$ cat config.mk
export PLATFORM = ihp-sg13g2
export DESIGN_NAME = mem_stage
export DESIGN_NICKNAME = d
export VERILOG_FILES = /design/src/rtl/core_pkg.sv /design/src/rtl/mem_stage_lsu_align.sv /design/src/rtl/mem_stage.sv
export SDC_FILE = /design/constraint.sdc
export NUM_CORES = 1
export LEC_CHECK = 0
export ABC_AREA = 1
export ABC_CLOCK_PERIOD_IN_PS = 1400
export BUFFER_PORTS_ARGS = -buffer_cell sg13g2_buf_2
export CORE_MARGIN = 17
export CORE_UTILIZATION = 45
export CTS_CLUSTER_DIAMETER = 60
export CTS_CLUSTER_SIZE = 5
export DETAILED_ROUTE_END_ITERATION = 8
export PLACE_DENSITY = 0.78
export SYNTH_ARGS = -nofsm -noshare
export SYNTH_HDL_FRONTEND = slang
export SYNTH_SLANG_ARGS = --single-unit
$ cat constraint.sdc
create_clock -name clk -period 1.4 [get_ports clk]
set_clock_uncertainty 0.15 [all_clocks]
set_input_delay 0.07 -clock clk [delete_from_list [all_inputs] [get_ports clk]]
set_output_delay 0.07 -clock clk [all_outputs]
set_load 0.1 [all_outputs]
$ cat src/rtl/core_pkg.sv
// riscv and core packages: shared instruction constants, pipeline bus and memory-op types.
`default_nettype none

package riscv;
  localparam logic [31:0] I_NOP = 32'h0000_0013;  // addi x0, x0, 0
endpackage

package core;
  localparam int XLEN = 32;

  typedef enum logic [3:0] {
    MEM_NOP, MEM_LB, MEM_LH, MEM_LW, MEM_LBU, MEM_LHU, MEM_SB, MEM_SH, MEM_SW
  } mem_op_t;

  typedef enum logic [3:0] {
    ALU_NOP, ALU_ADD, ALU_SUB, ALU_AND, ALU_OR, ALU_XOR,
    ALU_SLL, ALU_SRL, ALU_SRA, ALU_SLT, ALU_SLTU
  } alu_op_t;

  typedef enum logic [2:0] {
    NOP, R_TYPE, I_TYPE, S_TYPE, B_TYPE, U_TYPE, J_TYPE
  } format_t;

  typedef enum logic [1:0] {IDLE, REQ, WAIT} mem_state_t;

  typedef struct packed {
    logic [31:0]     instr;
    format_t         format;
    alu_op_t         alu_op;
    mem_op_t         mem_op;
    logic [4:0]      rd;
    logic            rd_we;
    logic [XLEN-1:0] alu_result;
    logic [XLEN-1:0] rs2_data;
    logic [XLEN-1:0] wb_data;
  } pipeline_bus_t;

  function automatic pipeline_bus_t bubble();
    pipeline_bus_t b;
    b        = '0;
    b.instr  = riscv::I_NOP;
    b.format = NOP;
    b.alu_op = ALU_NOP;
    b.mem_op = MEM_NOP;
    return b;
  endfunction

  function automatic logic is_store(mem_op_t op);
    return (op == MEM_SB) || (op == MEM_SH) || (op == MEM_SW);
  endfunction

  function automatic logic is_mem(mem_op_t op);
    return is_store(op) || (op == MEM_LB) || (op == MEM_LH) || (op == MEM_LW) ||
           (op == MEM_LBU) || (op == MEM_LHU);
  endfunction
endpackage

`default_nettype wire

$ cat src/rtl/mem_stage_lsu_align.sv
// lsu_align: combinational store lane formatting, load extraction/extension and misalign detect.
`default_nettype none

module lsu_align
  import core::*;
(
  input  mem_op_t     mem_op,
  input  logic [1:0]  addr_lo,
  input  logic [31:0] store_data,
  input  logic [31:0] rdata,
  output logic [3:0]  be,
  output logic [31:0] wdata,
  output logic [31:0] load_data,
  output logic        misalign
);

  logic [7:0]  lane_b;
  logic [15:0] lane_h;

  assign lane_b = rdata[{addr_lo, 3'b000} +: 8];
  assign lane_h = addr_lo[1] ? rdata[31:16] : rdata[15:0];

  always_comb begin
    be        = 4'b0000;
    wdata     = store_data;
    load_data = rdata;
    misalign  = 1'b0;
    case (mem_op)
      MEM_LB:  load_data = {{24{lane_b[7]}}, lane_b};
      MEM_LBU: load_data = {24'h0, lane_b};
      MEM_LH: begin
        misalign  = addr_lo[0];
        load_data = {{16{lane_h[15]}}, lane_h};
      end
      MEM_LHU: begin
        misalign  = addr_lo[0];
        load_data = {16'h0, lane_h};
      end
      MEM_LW:  misalign = |addr_lo;
      MEM_SB: begin
        be    = 4'b0001 << addr_lo;
        wdata = {4{store_data[7:0]}};
      end
      MEM_SH: begin
        misalign = addr_lo[0];
        be       = addr_lo[1] ? 4'b1100 : 4'b0011;
        wdata    = {2{store_data[15:0]}};
      end
      MEM_SW: begin
        misalign = |addr_lo;
        be       = 4'b1111;
      end
      default: ;
    endcase
  end

endmodule

`default_nettype wire

$ cat src/rtl/mem_stage.sv
// mem_stage: load/store access FSM over a req/gnt/rvalid port with a registered writeback bus.
`default_nettype none

module mem_stage
  import core::*;
#(
  parameter int XLEN = 32
) (
  input  logic            clk,
  input  logic            rst,
  input  pipeline_bus_t   bus_i,
  output pipeline_bus_t   mem_bus_o,
  output logic            stall_o,
  output logic            misalign_o,
  output logic            dmem_req_o,
  output logic            dmem_we_o,
  output logic [XLEN-1:0] dmem_addr_o,
  output logic [3:0]      dmem_be_o,
  output logic [XLEN-1:0] dmem_wdata_o,
  input  logic            dmem_gnt_i,
  input  logic            dmem_rvalid_i,
  input  logic [XLEN-1:0] dmem_rdata_i
);

  mem_state_t  state;
  logic        mis;
  logic        mem_op;
  logic        legal;
  logic        store;
  logic        req_phase;
  logic [31:0] load_data;

  lsu_align u_align (
    .mem_op     (bus_i.mem_op),
    .addr_lo    (bus_i.alu_result[1:0]),
    .store_data (bus_i.rs2_data),
    .rdata      (dmem_rdata_i),
    .be         (dmem_be_o),
    .wdata      (dmem_wdata_o),
    .load_data  (load_data),
    .misalign   (mis)
  );

  assign mem_op    = is_mem(bus_i.mem_op);
  assign store     = is_store(bus_i.mem_op);
  assign legal     = mem_op && !mis;
  assign req_phase = (state == IDLE) || (state == REQ);

  // Upstream holds bus_i stable while stalled, so address/data need no local copy.
  assign dmem_addr_o = {bus_i.alu_result[XLEN-1:2], 2'b00};
  assign dmem_req_o  = rst && req_phase && legal;
  assign dmem_we_o   = dmem_req_o && store;
  assign stall_o     = rst && ((req_phase && legal && !(store && dmem_gnt_i)) ||
                               ((state == WAIT) && !dmem_rvalid_i));

  always_ff @(posedge clk) begin
    if (!rst) begin
      state      <= IDLE;
      mem_bus_o  <= bubble();
      misalign_o <= 1'b0;
    end else begin
      misalign_o <= 1'b0;
      case (state)
        IDLE, REQ: begin
          if (legal) begin
            mem_bus_o <= bubble();
            if (!dmem_gnt_i) begin
              state <= REQ;
            end else if (store) begin
              mem_bus_o <= bus_i;
              state     <= IDLE;
            end else begin
              state <= WAIT;
            end
          end else if (mem_op) begin
            mem_bus_o  <= bubble();
            misalign_o <= 1'b1;
            state      <= IDLE;
          end else begin
            mem_bus_o <= bus_i;
            state     <= IDLE;
          end
        end
        WAIT: begin
          if (dmem_rvalid_i) begin
            mem_bus_o         <= bus_i;
            mem_bus_o.wb_data <= load_data;
            state             <= IDLE;
          end else begin
            mem_bus_o <= bubble();
          end
        end
        default: begin
          mem_bus_o <= bubble();
          state     <= IDLE;
        end
      endcase
    end
  end

endmodule

`default_nettype wire

==> impl_metrics.env, run 1 <==
export IMPL_place_congestion=0.564
export IMPL_vdd_drop_max_mv=7.39
export IMPL_rsz0062_at_grt="yes"
export IMPL_synthCells=835
export IMPL_drv_cap=0
export IMPL_max_freq_mhz=684
export IMPL_antenna_found_initial=0
export IMPL_clk_pin_slew_worst_paths_ns=0.03
export IMPL_place_hpwl_um=32300
export IMPL_internal_power_w=0.0105
export IMPL_grt_overflow=0
export IMPL_drt_iter0_markers=779
export IMPL_required_ns=1.18
export IMPL_min_path_cells=6
export IMPL_setup_viol=2
export IMPL_coreArea_um2=28100
export IMPL_die_x_um=204
export IMPL_synth_avg_cell_area_um2=15.5
export IMPL_path_common_cell="buf_2"
export IMPL_drc=0
export IMPL_dr_total_vias=9460
export IMPL_fanout_violations=1
export IMPL_syn_area_um2=12900
export IMPL_tightestPinTransition_ns=0.297
export IMPL_grt_util_all_layers_pct=16.4
export IMPL_grt_metal2_usage_pct=44.3
export IMPL_drive_gt1_share_pct=32.9
export IMPL_place_inst=1421
export IMPL_clock_sinks=148
export IMPL_powerDensity_nw_per_um2=598
export IMPL_hp_class="input pin to flop"
export IMPL_top_usage_layer="Metal2"
export IMPL_clockRootBuffer="buf_8"
export IMPL_vias_per_cell=5.60
export IMPL_fin_crit_sh_pct=104
export IMPL_final_antenna_net_count=0
export IMPL_pwr_share_seq_pct=42.4
export IMPL_violations="fanout limit, setup timing"
export IMPL_worst_r2r_path_depth=13
export IMPL_end_kind="primary output"
export IMPL_clk_latency_ns=0.37
export IMPL_n_tap_cell=0
export IMPL_yosysWarnings=1
export IMPL_hold_path_end="mem_bus_o[105]"
export IMPL_period_needed_ns=1.46
export IMPL_r2r_end="misalign_o"
export IMPL_cp_max_fo=4
export IMPL_critPathMaxStageDelay_ns=0.21
export IMPL_grt_util_metal4_pct=3.97
export IMPL_synth_seq_cells=148
export IMPL_drv_slew=0
export IMPL_pre_cts_ws_ns=-0.152
export IMPL_path_cells="buf_1, nand2b_1, buf_2, nor2_2, nand2_2, o21ai_1, buf_2, buf_16"
export IMPL_final_nets=1860
export IMPL_cts_tree="done"
export IMPL_rows=44
export IMPL_routed_wl_um=53100
export IMPL_dieArea_um2=41400
export IMPL_switching_share_pct=26.8
export IMPL_status="complete, but fails checks"
export IMPL_die_y_um=204
export IMPL_stdcell_count=1689
export IMPL_grt_pass1_wl_um=74400
export IMPL_cp_arrival_ns=1.24
export IMPL_hold_viol=0
export IMPL_nFillCells=851
export IMPL_antenna_cells=0
export IMPL_io_buffer_count=395
export IMPL_power_switching_w=0.00384
export IMPL_area_growth_pct=85.6
export IMPL_fin_ws_ns=-0.0616
export IMPL_wl_per_cell_um=31.4
export IMPL_rrSetupSlack_ns=0.04
export IMPL_gr_usage_metal3_pct=20.7
export IMPL_combPwrFrac_pct=22.1
export IMPL_worstSetupStartpointType="flop"
export IMPL_p_clk_share_pct=35.5
export IMPL_fin_util_pct=85.4
export IMPL_path_class="flop to primary output"
export IMPL_slew_headroom_pct=88.1
export IMPL_drt_first_pass_iters=5
export IMPL_ys_flop_type="dfrbpq_1"
export IMPL_cts_buffers_inserted=49
export IMPL_p_leak_nw=545
export IMPL_grt_pass1_vias=8968
export IMPL_min_from="bus_i[105]"
export IMPL_ios=398
export IMPL_cpMaxStageDelayCell="dfrbpq_2"
export IMPL_synth_seq_area_share_pct=56.1
export IMPL_initial_core_util_pct=46.0
export IMPL_grt_max_degree=17
export IMPL_cts_buffer_depth=3
export IMPL_rr_startpoint="state[1]"
export IMPL_ys_types=23
export IMPL_htreeDepth=5
[power groups by stage]
stage / Clock, W / Sequential [W] / Combinational (W)
4_1_cts: 0.00498 / 0.00607 / 0.00304
3_3_place_gp: 0 / 0.00611 / 0.00266
2_1_floorplan: 0 / 0.00694 / 0.000950
6_report: 0.00509 / 0.00608 / 0.00318
5_1_grt: 0.00530 / 0.00609 / 0.00329
3_5_place_dp: 0 / 0.00611 / 0.00269
[registers in the layout (all words and copies together), names as in the netlist]
| signal | flops |
|---|---|
| mem_bus_o | 145 |
| state | 2 |
| misalign_o | 1 |
[worst max-delay path, delay by kind of cell (launching register included)]
kind | cells | cell delay [ns]
AOI/OAI and AO/OA | 1 | 0.05
buffers and inverters | 4 | 0.41
and+or+nand+nor | 3 | 0.20
DFF | 1 | 0.21
[metal layers]
metal	up-vias	share of wire, %	wire length [µm]
Metal4	14	12	6360
Metal3	711	36	19100
Metal2	4477	52	27600
Metal1	4258	-	-
Metal5	-	0.12	66
[what timing repair did]
| action | CTS | global route |
|---|---|---|
| endpoints found under the hold margin | 148 | 0 |
| gates resized for setup | 8 | 18 |
| pin swaps | 4 | 5 |
| hold buffers | 186 | 0 |
| endpoints found under the setup margin | 4 | 62 |
| setup buffers | 11 | 13 |
[worst max path at each step]
| stage | from | end | slack [ns] | cells past startpoint |
|---|---|---|---|---|
| 3_3_place_gp | bus_i[102] | mem_bus_o[31] | -0.07 | 10 |
| 2_1_floorplan | bus_i[103] | stall_o | -0.56 | 7 |
| 3_5_place_dp | bus_i[104] | mem_bus_o[75] | -0.15 | 12 |
| 4_1_cts | state[1] | stall_o | 0.008 | 7 |
| 6_report | state[1] | stall_o | -0.06 | 8 |
| 5_1_grt | state[1] | stall_o | -0.15 | 8 |
[per-stage QoR]
step | hold WS [ns] | cell area, µm² | power (W) | setup TNS [ns]
after floorplan | -0.0241 | 14100 | 0.00789 | -1.50
after global placement | 0.0497 | 19100 | 0.00877 | -2.79
after detailed placement | 0.0534 | 19100 | 0.00880 | -8.93
after CTS | 0.00533 | 23900 | 0.0141 | 0
after global routing | 0.0174 | 24000 | 0.0147 | -0.349
final | 0.00716 | 24000 | 0.0143 | -0.0681
[cell families (layout without fill, tap and decap cells)]
family,count (synthesis),after routing,synth area share [%]
AO/OA/AOI/OAI,86,86,6.09
multiplexers,1,1,0.140
AND/OR/NAND/NOR,376,376,26.0
flip-flops,148,148,56.1
buffers and inverters,222,928,11.6
other,2,150,0.112
[synthesized netlist by cell type (2+ instances only)]
library cell	count	area share, %
nand2b_1	16	1.1
nor3_2	40	5.1
nor2b_1	5	0.35
dfrbpq_1	148	56
nor3_1	68	4.8
o21ai_1	32	2.2
nor2_1	29	1.6
buf_8	5	0.91
inv_1	126	5.3
nand2_1	159	8.9
buf_2	14	0.98
nor2_2	2	0.17
buf_1	74	4.2
nand3_1	56	3.9
inv_2	2	0.11
a21oi_1	52	3.6
[cell usage in the layout, fill, tap and decap left out]
cell type	netlist	final
nor2_2	2	6
inv_2	2	2
nand2_2	1	6
dfrbpq_2	0	1
inv_1	126	135
nor2b_1	5	4
buf_8	5	41
mux2_1	1	1
nor3_1	68	66
tiehi	1	148
nand2b_1	16	16
dlygate4sd3_1	0	186
nor3_2	40	42
o21ai_1	32	32
buf_4	1	14
buf_2	14	390
nor2b_2	0	1
a22oi_1	1	1
nor2_1	29	25
inv_4	0	2
inv_8	0	1
buf_1	74	111
tielo	1	2
buf_16	0	46
dfrbpq_1	148	147
a21oi_1	52	50
a21oi_2	1	3
nand3_1	56	56
nand2_1	159	154
[layout make-up]
cell class                 instances  area (µm²)  area share, %
tie                              150        1090           4.54
sequential                       148        7250           30.2
multi-input combinational        463        4230           17.6
clock inverter                    12        65.3          0.272
inverter                         128         724           3.02
timing repair buffer             739        9130           38.1
clock buffer                      49        1500           6.27
Note: power is estimated with default switching activity, not from simulation.
==> run 2, diff against run 1 <==
--- a/config.mk
+++ b/config.mk
@@ -6,7 +6,6 @@
 export NUM_CORES = 1
 export LEC_CHECK = 0
 export ABC_AREA = 1
-export ABC_CLOCK_PERIOD_IN_PS = 1400
 export BUFFER_PORTS_ARGS = -buffer_cell sg13g2_buf_2
 export CORE_MARGIN = 17
 export CORE_UTILIZATION = 45
@@ -14,6 +13,7 @@
 export CTS_CLUSTER_SIZE = 5
 export DETAILED_ROUTE_END_ITERATION = 8
 export PLACE_DENSITY = 0.78
+export RECOVER_POWER = 100
 export SYNTH_ARGS = -nofsm -noshare
 export SYNTH_HDL_FRONTEND = slang
 export SYNTH_SLANG_ARGS = --single-unit
==> impl_metrics.env, run 2 (synthesized netlist as in run 1, its figures left out) <==
export IMPL_initial_core_util_pct=46.0
export IMPL_period_needed_ns=1.46
export IMPL_required_ns=1.18
export IMPL_min_from="bus_i[105]"
export IMPL_slew_headroom_pct=81.0
export IMPL_dr_total_vias=9435
export IMPL_die_x_um=204
export IMPL_cts_buffer_depth=3
export IMPL_setup_viol=3
export IMPL_dieArea_um2=41400
export IMPL_coreArea_um2=28100
export IMPL_grt_pass1_vias=8968
export IMPL_fin_crit_sh_pct=105
export IMPL_mostFrequentLayoutCells="297 x buf_1, 205 x buf_2, 186 x dlygate4sd3_1"
export IMPL_rows=44
export IMPL_htreeDepth=5
export IMPL_ios=398
export IMPL_place_inst=1421
export IMPL_rsz0062_at_grt="yes"
export IMPL_top_register="mem_bus_o"
export IMPL_powerDensity_nw_per_um2=603
export IMPL_power_switching_w=0.00382
export IMPL_p_total_w=0.0143
export IMPL_worstSetupStartpointType="flop"
export IMPL_area_growth_pct=82.9
export IMPL_drt_first_pass_iters=4
export IMPL_pwr_share_seq_pct=42.6
export IMPL_dr_wl_metal4_um=6230
export IMPL_cp_arrival_ns=1.24
export IMPL_rrSetupSlack_ns=-0.04
export IMPL_worst_r2r_path_depth=7
export IMPL_hp_class="input pin to flop"
export IMPL_clockRootBuffer="buf_8"
export IMPL_multiInputGateArea_um2=4230
export IMPL_vdd_drop_max_mv=8.26
export IMPL_final_nets=1860
export IMPL_cts_buffers_inserted=49
export IMPL_clock_sinks=148
export IMPL_cp_max_fo=4
export IMPL_place_area_um2=19100
export IMPL_hold_path_end="mem_bus_o[105]"
export IMPL_status="complete, but fails checks"
export IMPL_hold_slack_ns=0.00864
export IMPL_vias_per_cell=5.59
export IMPL_stdcell_area_um2=23700
export IMPL_drt_iter0_markers=787
export IMPL_grt_util_all_layers_pct=16.4
export IMPL_grt_overflow=0
export IMPL_fanout_violations=1
export IMPL_end_kind="primary output"
export IMPL_drc=0
export IMPL_fin_ws_ns=-0.0643
export IMPL_p_leak_nw=535
export IMPL_drv_slew=0
export IMPL_mostFrequentLayoutCell="buf_1"
export IMPL_place_hpwl_um=32300
export IMPL_max_freq_mhz=683
export IMPL_final_antenna_net_count=0
export IMPL_io_buffer_count=395
export IMPL_antenna_found_initial=0
export IMPL_n_tap_cell=0
export IMPL_tightestPinTransition_ns=0.476
export IMPL_drive_gt1_share_pct=21.8
export IMPL_metal2_length_um=27500
export IMPL_p_clk_share_pct=35.6
export IMPL_clk_latency_ns=0.36
export IMPL_internal_power_w=0.0104
export IMPL_routed_wl_um=52800
export IMPL_pre_cts_ws_ns=-0.152
export IMPL_r2r_end="mem_bus_o[117]"
export IMPL_hold_viol=0
export IMPL_min_path_cells=6
export IMPL_violations="fanout limit, setup timing"
export IMPL_combPwrFrac_pct=21.8
export IMPL_largestRegisters="mem_bus_o x145, state x2, misalign_o x1"
export IMPL_wl_per_cell_um=31.2
export IMPL_cts_tree="done"
export IMPL_route_metal3_wl_um=19000
export IMPL_die_y_um=204
export IMPL_grt_max_degree=17
export IMPL_clk_pin_slew_worst_paths_ns=0.03
export IMPL_regArea_um2=7250
export IMPL_rr_startpoint="state[1]"
export IMPL_switching_share_pct=26.8
export IMPL_place_congestion=0.564
export IMPL_grt_pass1_wl_um=74400
export IMPL_nFillCells=980
export IMPL_antenna_cells=0
export IMPL_stdcell_count=1689
export IMPL_largest_reg_flops=145
export IMPL_path_class="flop to primary output"
export IMPL_drv_cap=0
## run 2: changes by cell type in the layout (fill, tap and decap cells not counted)
cell,previous run,this run
nand2_1,154,155
buf_2,390,205
nand2_2,6,5
buf_1,111,297
buf_4,14,13
## run 2: how the worst max path moves through the flow
| stage | start | end |
|---|---|---|
| floorplan | bus_i[103] | stall_o |
| global placement | bus_i[102] | mem_bus_o[31] |
| detailed placement | bus_i[104] | mem_bus_o[75] |
| CTS | state[1] | stall_o |
| global route | state[1] | stall_o |
| finish | state[1] | stall_o |
## run 2: per-stage QoR
stage	setup TNS, ns	utilization, %
2_1_floorplan	-1.50	-
3_3_place_gp	-2.79	68.1
3_5_place_dp	-8.93	68.1
4_1_cts	0	84.9
5_1_grt	-0.675	84.2
6_report	-0.116	84.2
## run 2: layout make-up
| class | count | share of cell area (%) |
|---|---|---|
| Clock inverter | 12 | 0.276 |
| Clock buffer | 49 | 6.36 |
| Inverter | 128 | 3.06 |
| Sequential cell | 148 | 30.7 |
| Tie cell | 150 | 4.60 |
| Timing Repair Buffer | 739 | 37.2 |
| Multi-Input combinational cell | 463 | 17.9 |
## run 2: critical path: stages (launching register included)
cell	delay, ns
dfrbpq_2	0.21
buf_1	0.09
nand2b_1	0.08
buf_2	0.10
nor2_2	0.06
nand2_2	0.06
o21ai_1	0.05
buf_2	0.12
buf_16	0.10
## run 2: power groups by stage
stage / Combinational [W] / Clock, W / Sequential (W)
6_report: 0.00310 / 0.00508 / 0.00607
5_1_grt: 0.00322 / 0.00530 / 0.00608
4_1_cts: 0.00304 / 0.00498 / 0.00607
3_5_place_dp: 0.00269 / 0 / 0.00611
3_3_place_gp: 0.00266 / 0 / 0.00611
2_1_floorplan: 0.000950 / 0 / 0.00694
## run 2: timing repair
action | CTS | global route
pin swaps | 4 | 5
resized for setup | 8 | 18
setup buffers | 11 | 13
endpoints found under the hold margin | 148 | 0
cloned | 0 | 0
endpoints found under the setup margin | 4 | 62
hold buffers | 186 | 0
## run 2: metal layers
layer | track usage [%] | vias to the layer above | part of all wire [%]
Metal1 | - | 4259 | -
Metal2 | 44.3 | 4444 | 52
Metal3 | 20.7 | 723 | 36
Metal4 | 3.97 | 9 | 12
Metal5 | 0 | - | 0.044
==> run 3, diff against run 2 <==
--- a/config.mk
+++ b/config.mk
@@ -8,11 +8,11 @@
 export ABC_AREA = 1
 export BUFFER_PORTS_ARGS = -buffer_cell sg13g2_buf_2
 export CORE_MARGIN = 17
-export CORE_UTILIZATION = 45
+export CORE_UTILIZATION = 48
 export CTS_CLUSTER_DIAMETER = 60
 export CTS_CLUSTER_SIZE = 5
 export DETAILED_ROUTE_END_ITERATION = 8
-export PLACE_DENSITY = 0.78
+export PLACE_DENSITY = 0.83
 export RECOVER_POWER = 100
 export SYNTH_ARGS = -nofsm -noshare
 export SYNTH_HDL_FRONTEND = slang
==> impl_metrics.env, run 3 (synthesized netlist as in run 1, its figures left out) <==
export IMPL_largest_reg_flops=145
export IMPL_crit_family="buffers and inverters"
export IMPL_max_freq_mhz=609
export IMPL_rsz0062_at_grt="yes"
export IMPL_die_y_um=198
export IMPL_grt_overflow=0
export IMPL_fin_crit_sh_pct=117
export IMPL_initial_core_util_pct=49.8
export IMPL_place_congestion=0.572
export IMPL_final_antenna_net_count=0
export IMPL_place_area_um2=19200
export IMPL_cp_max_fo=4
export IMPL_stdcell_area_um2=23900
export IMPL_grt_max_degree=17
export IMPL_rr_startpoint="state[1]"
export IMPL_powerDensity_nw_per_um2=612
export IMPL_switching_share_pct=28.2
export IMPL_hold_path_end="mem_bus_o[105]"
export IMPL_period_needed_ns=1.64
export IMPL_largestRegisters="mem_bus_o x145, state x2, misalign_o x1"
export IMPL_combPwrFrac_pct=22.6
export IMPL_worst_r2r_path_depth=15
export IMPL_antenna_found_initial=0
export IMPL_critical_path_buf_inv_count=6
export IMPL_internal_power_w=0.0105
export IMPL_end_kind="primary output"
export IMPL_hp_class="input pin to flop"
export IMPL_pwr_share_seq_pct=41.7
export IMPL_hold_viol=0
export IMPL_routed_wl_um=66200
export IMPL_ios=398
export IMPL_wl_per_cell_um=39.6
export IMPL_cp_arrival_ns=1.42
export IMPL_min_from="bus_i[104]"
export IMPL_antenna_cells=0
export IMPL_mostFrequentLayoutCell="buf_1"
export IMPL_path_common_cell="buf_2"
export IMPL_p_clk_share_pct=35.7
export IMPL_clockRootBuffer="buf_8"
export IMPL_place_hpwl_um=32300
export IMPL_fanout_violations=1
export IMPL_n_tap_cell=0
export IMPL_rows=42
export IMPL_io_buffer_count=395
export IMPL_final_setup_tns_ns=-3.24
export IMPL_area_growth_pct=84.5
export IMPL_drt_iter0_markers=1538
export IMPL_p_leak_nw=435
export IMPL_setup_viol=54
export IMPL_final_nets=1843
export IMPL_critPathMaxStageDelay_ns=0.19
export IMPL_tightestPinTransition_ns=0.482
export IMPL_top_register="mem_bus_o"
export IMPL_vias_per_cell=6.45
export IMPL_drive_gt1_share_pct=24.0
export IMPL_grt_pass1_wl_um=82900
export IMPL_min_path_cells=5
export IMPL_cts_buffers_inserted=49
export IMPL_drt_first_pass_iters=5
export IMPL_slew_headroom_pct=80.8
export IMPL_clock_sinks=148
export IMPL_r2r_end="misalign_o"
export IMPL_path_cells="buf_2, nor2_2, nand3_1, buf_2, nand2_2, nand3_1, buf_2, nor2_2, inv_2, o21ai_1, buf_2, buf_16"
export IMPL_power_switching_w=0.00412
export IMPL_cpMaxStageDelayCell="nand3_1"
export IMPL_coreArea_um2=26000
export IMPL_drv_slew=0
export IMPL_fin_ws_ns=-0.242
export IMPL_grt_pass1_vias=9537
export IMPL_cts_buffer_depth=3
export IMPL_vdd_drop_max_mv=21.4
export IMPL_clk_pin_slew_worst_paths_ns=0.03
export IMPL_rrSetupSlack_ns=-0.20
export IMPL_required_ns=1.18
export IMPL_grt_util_all_layers_pct=19.4
export IMPL_htreeDepth=5
export IMPL_dr_total_vias=10800
export IMPL_dieArea_um2=39300
export IMPL_die_x_um=198
export IMPL_violations="fanout limit, setup timing"
export IMPL_drc=0
export IMPL_worstSetupStartpointType="input pin"
export IMPL_path_class="input pin to primary output"
export IMPL_clk_latency_ns=0.37
export IMPL_drv_cap=0
export IMPL_status="complete, but fails checks"
export IMPL_mostFrequentLayoutCells="262 x buf_1, 210 x buf_2, 185 x dlygate4sd3_1"
export IMPL_cts_tree="done"
[run 3: power by group through the flow]
| stage | clock (W) | sequential, W | combinational, W |
|---|---|---|---|
| 6_report | 0.00522 | 0.00609 | 0.00331 |
| 3_5_place_dp | 0 | 0.00611 | 0.00273 |
| 4_1_cts | 0.00497 | 0.00607 | 0.00308 |
| 3_3_place_gp | 0 | 0.00610 | 0.00269 |
| 2_1_floorplan | 0 | 0.00694 | 0.000950 |
| 5_1_grt | 0.00534 | 0.00609 | 0.00339 |
[run 3: what timing repair did]
item | CTS | global route
endpoints found under the setup margin | 4 | 90
gates resized for setup | 5 | 51
hold endpoints to repair | 148 | 3
hold buffers | 183 | 3
setup buffers | 15 | 11
pin swaps | 5 | 9
[run 3: per-layer routing]
layer	vias up	routed length [µm]	global-route usage, %
Metal1	4226	-	-
Metal2	5209	30500	53.0
Metal3	1294	23100	23.7
Metal4	53	12300	4.84
Metal5	-	295	0
[run 3: worst max-delay path by stage]
| stage | start | to | slack [ns] | cells after the start |
|---|---|---|---|---|
| after detailed placement | bus_i[104] | mem_bus_o[65] | -0.26 | 13 |
| after global placement | bus_i[102] | mem_bus_o[55] | -0.0007 | 11 |
| after CTS | state[1] | stall_o | 0.005 | 7 |
| final | bus_i[102] | stall_o | -0.24 | 12 |
| after floorplan | bus_i[103] | stall_o | -0.56 | 7 |
| after global routing | bus_i[102] | misalign_o | -0.24 | 19 |
[run 3: final cells by class]
type,instances,area (µm²)
clock buffers,49,1500
clock inverters,12,65.3
fillers,648,2120
inverters,128,731
multi-input cells,463,4310
flip-flops and latches,148,7250
tie cells,150,1090
repair buffers,722,8920
[run 3: worst register-to-register path, delay by kind of cell (launching register included)]
family                 cells  stage delay (ns)
AO/OA/AOI/OAI              1             0.09
buffers and inverters     13             0.88
flip-flops                 1             0.21
AND/OR/NAND/NOR            1             0.11
[run 3: per-stage QoR]
stage / worst slack, ns / hold slack (ns) / total power [W] / utilization, % / instances
after global routing: -0.244 / 0.0344 / 0.0148 / 91.8 / 1672
after detailed placement: -0.256 / 0.0513 / 0.00884 / 73.7 / 1401
after floorplan: -0.558 / -0.0241 / 0.00789 / - / 983
final: -0.242 / 0.0181 / 0.0146 / 91.8 / 1672
after global placement: -0.000725 / 0.0501 / 0.00880 / 73.7 / 1400
after CTS: 0.00505 / -0.238 / 0.0141 / 91.7 / 1660
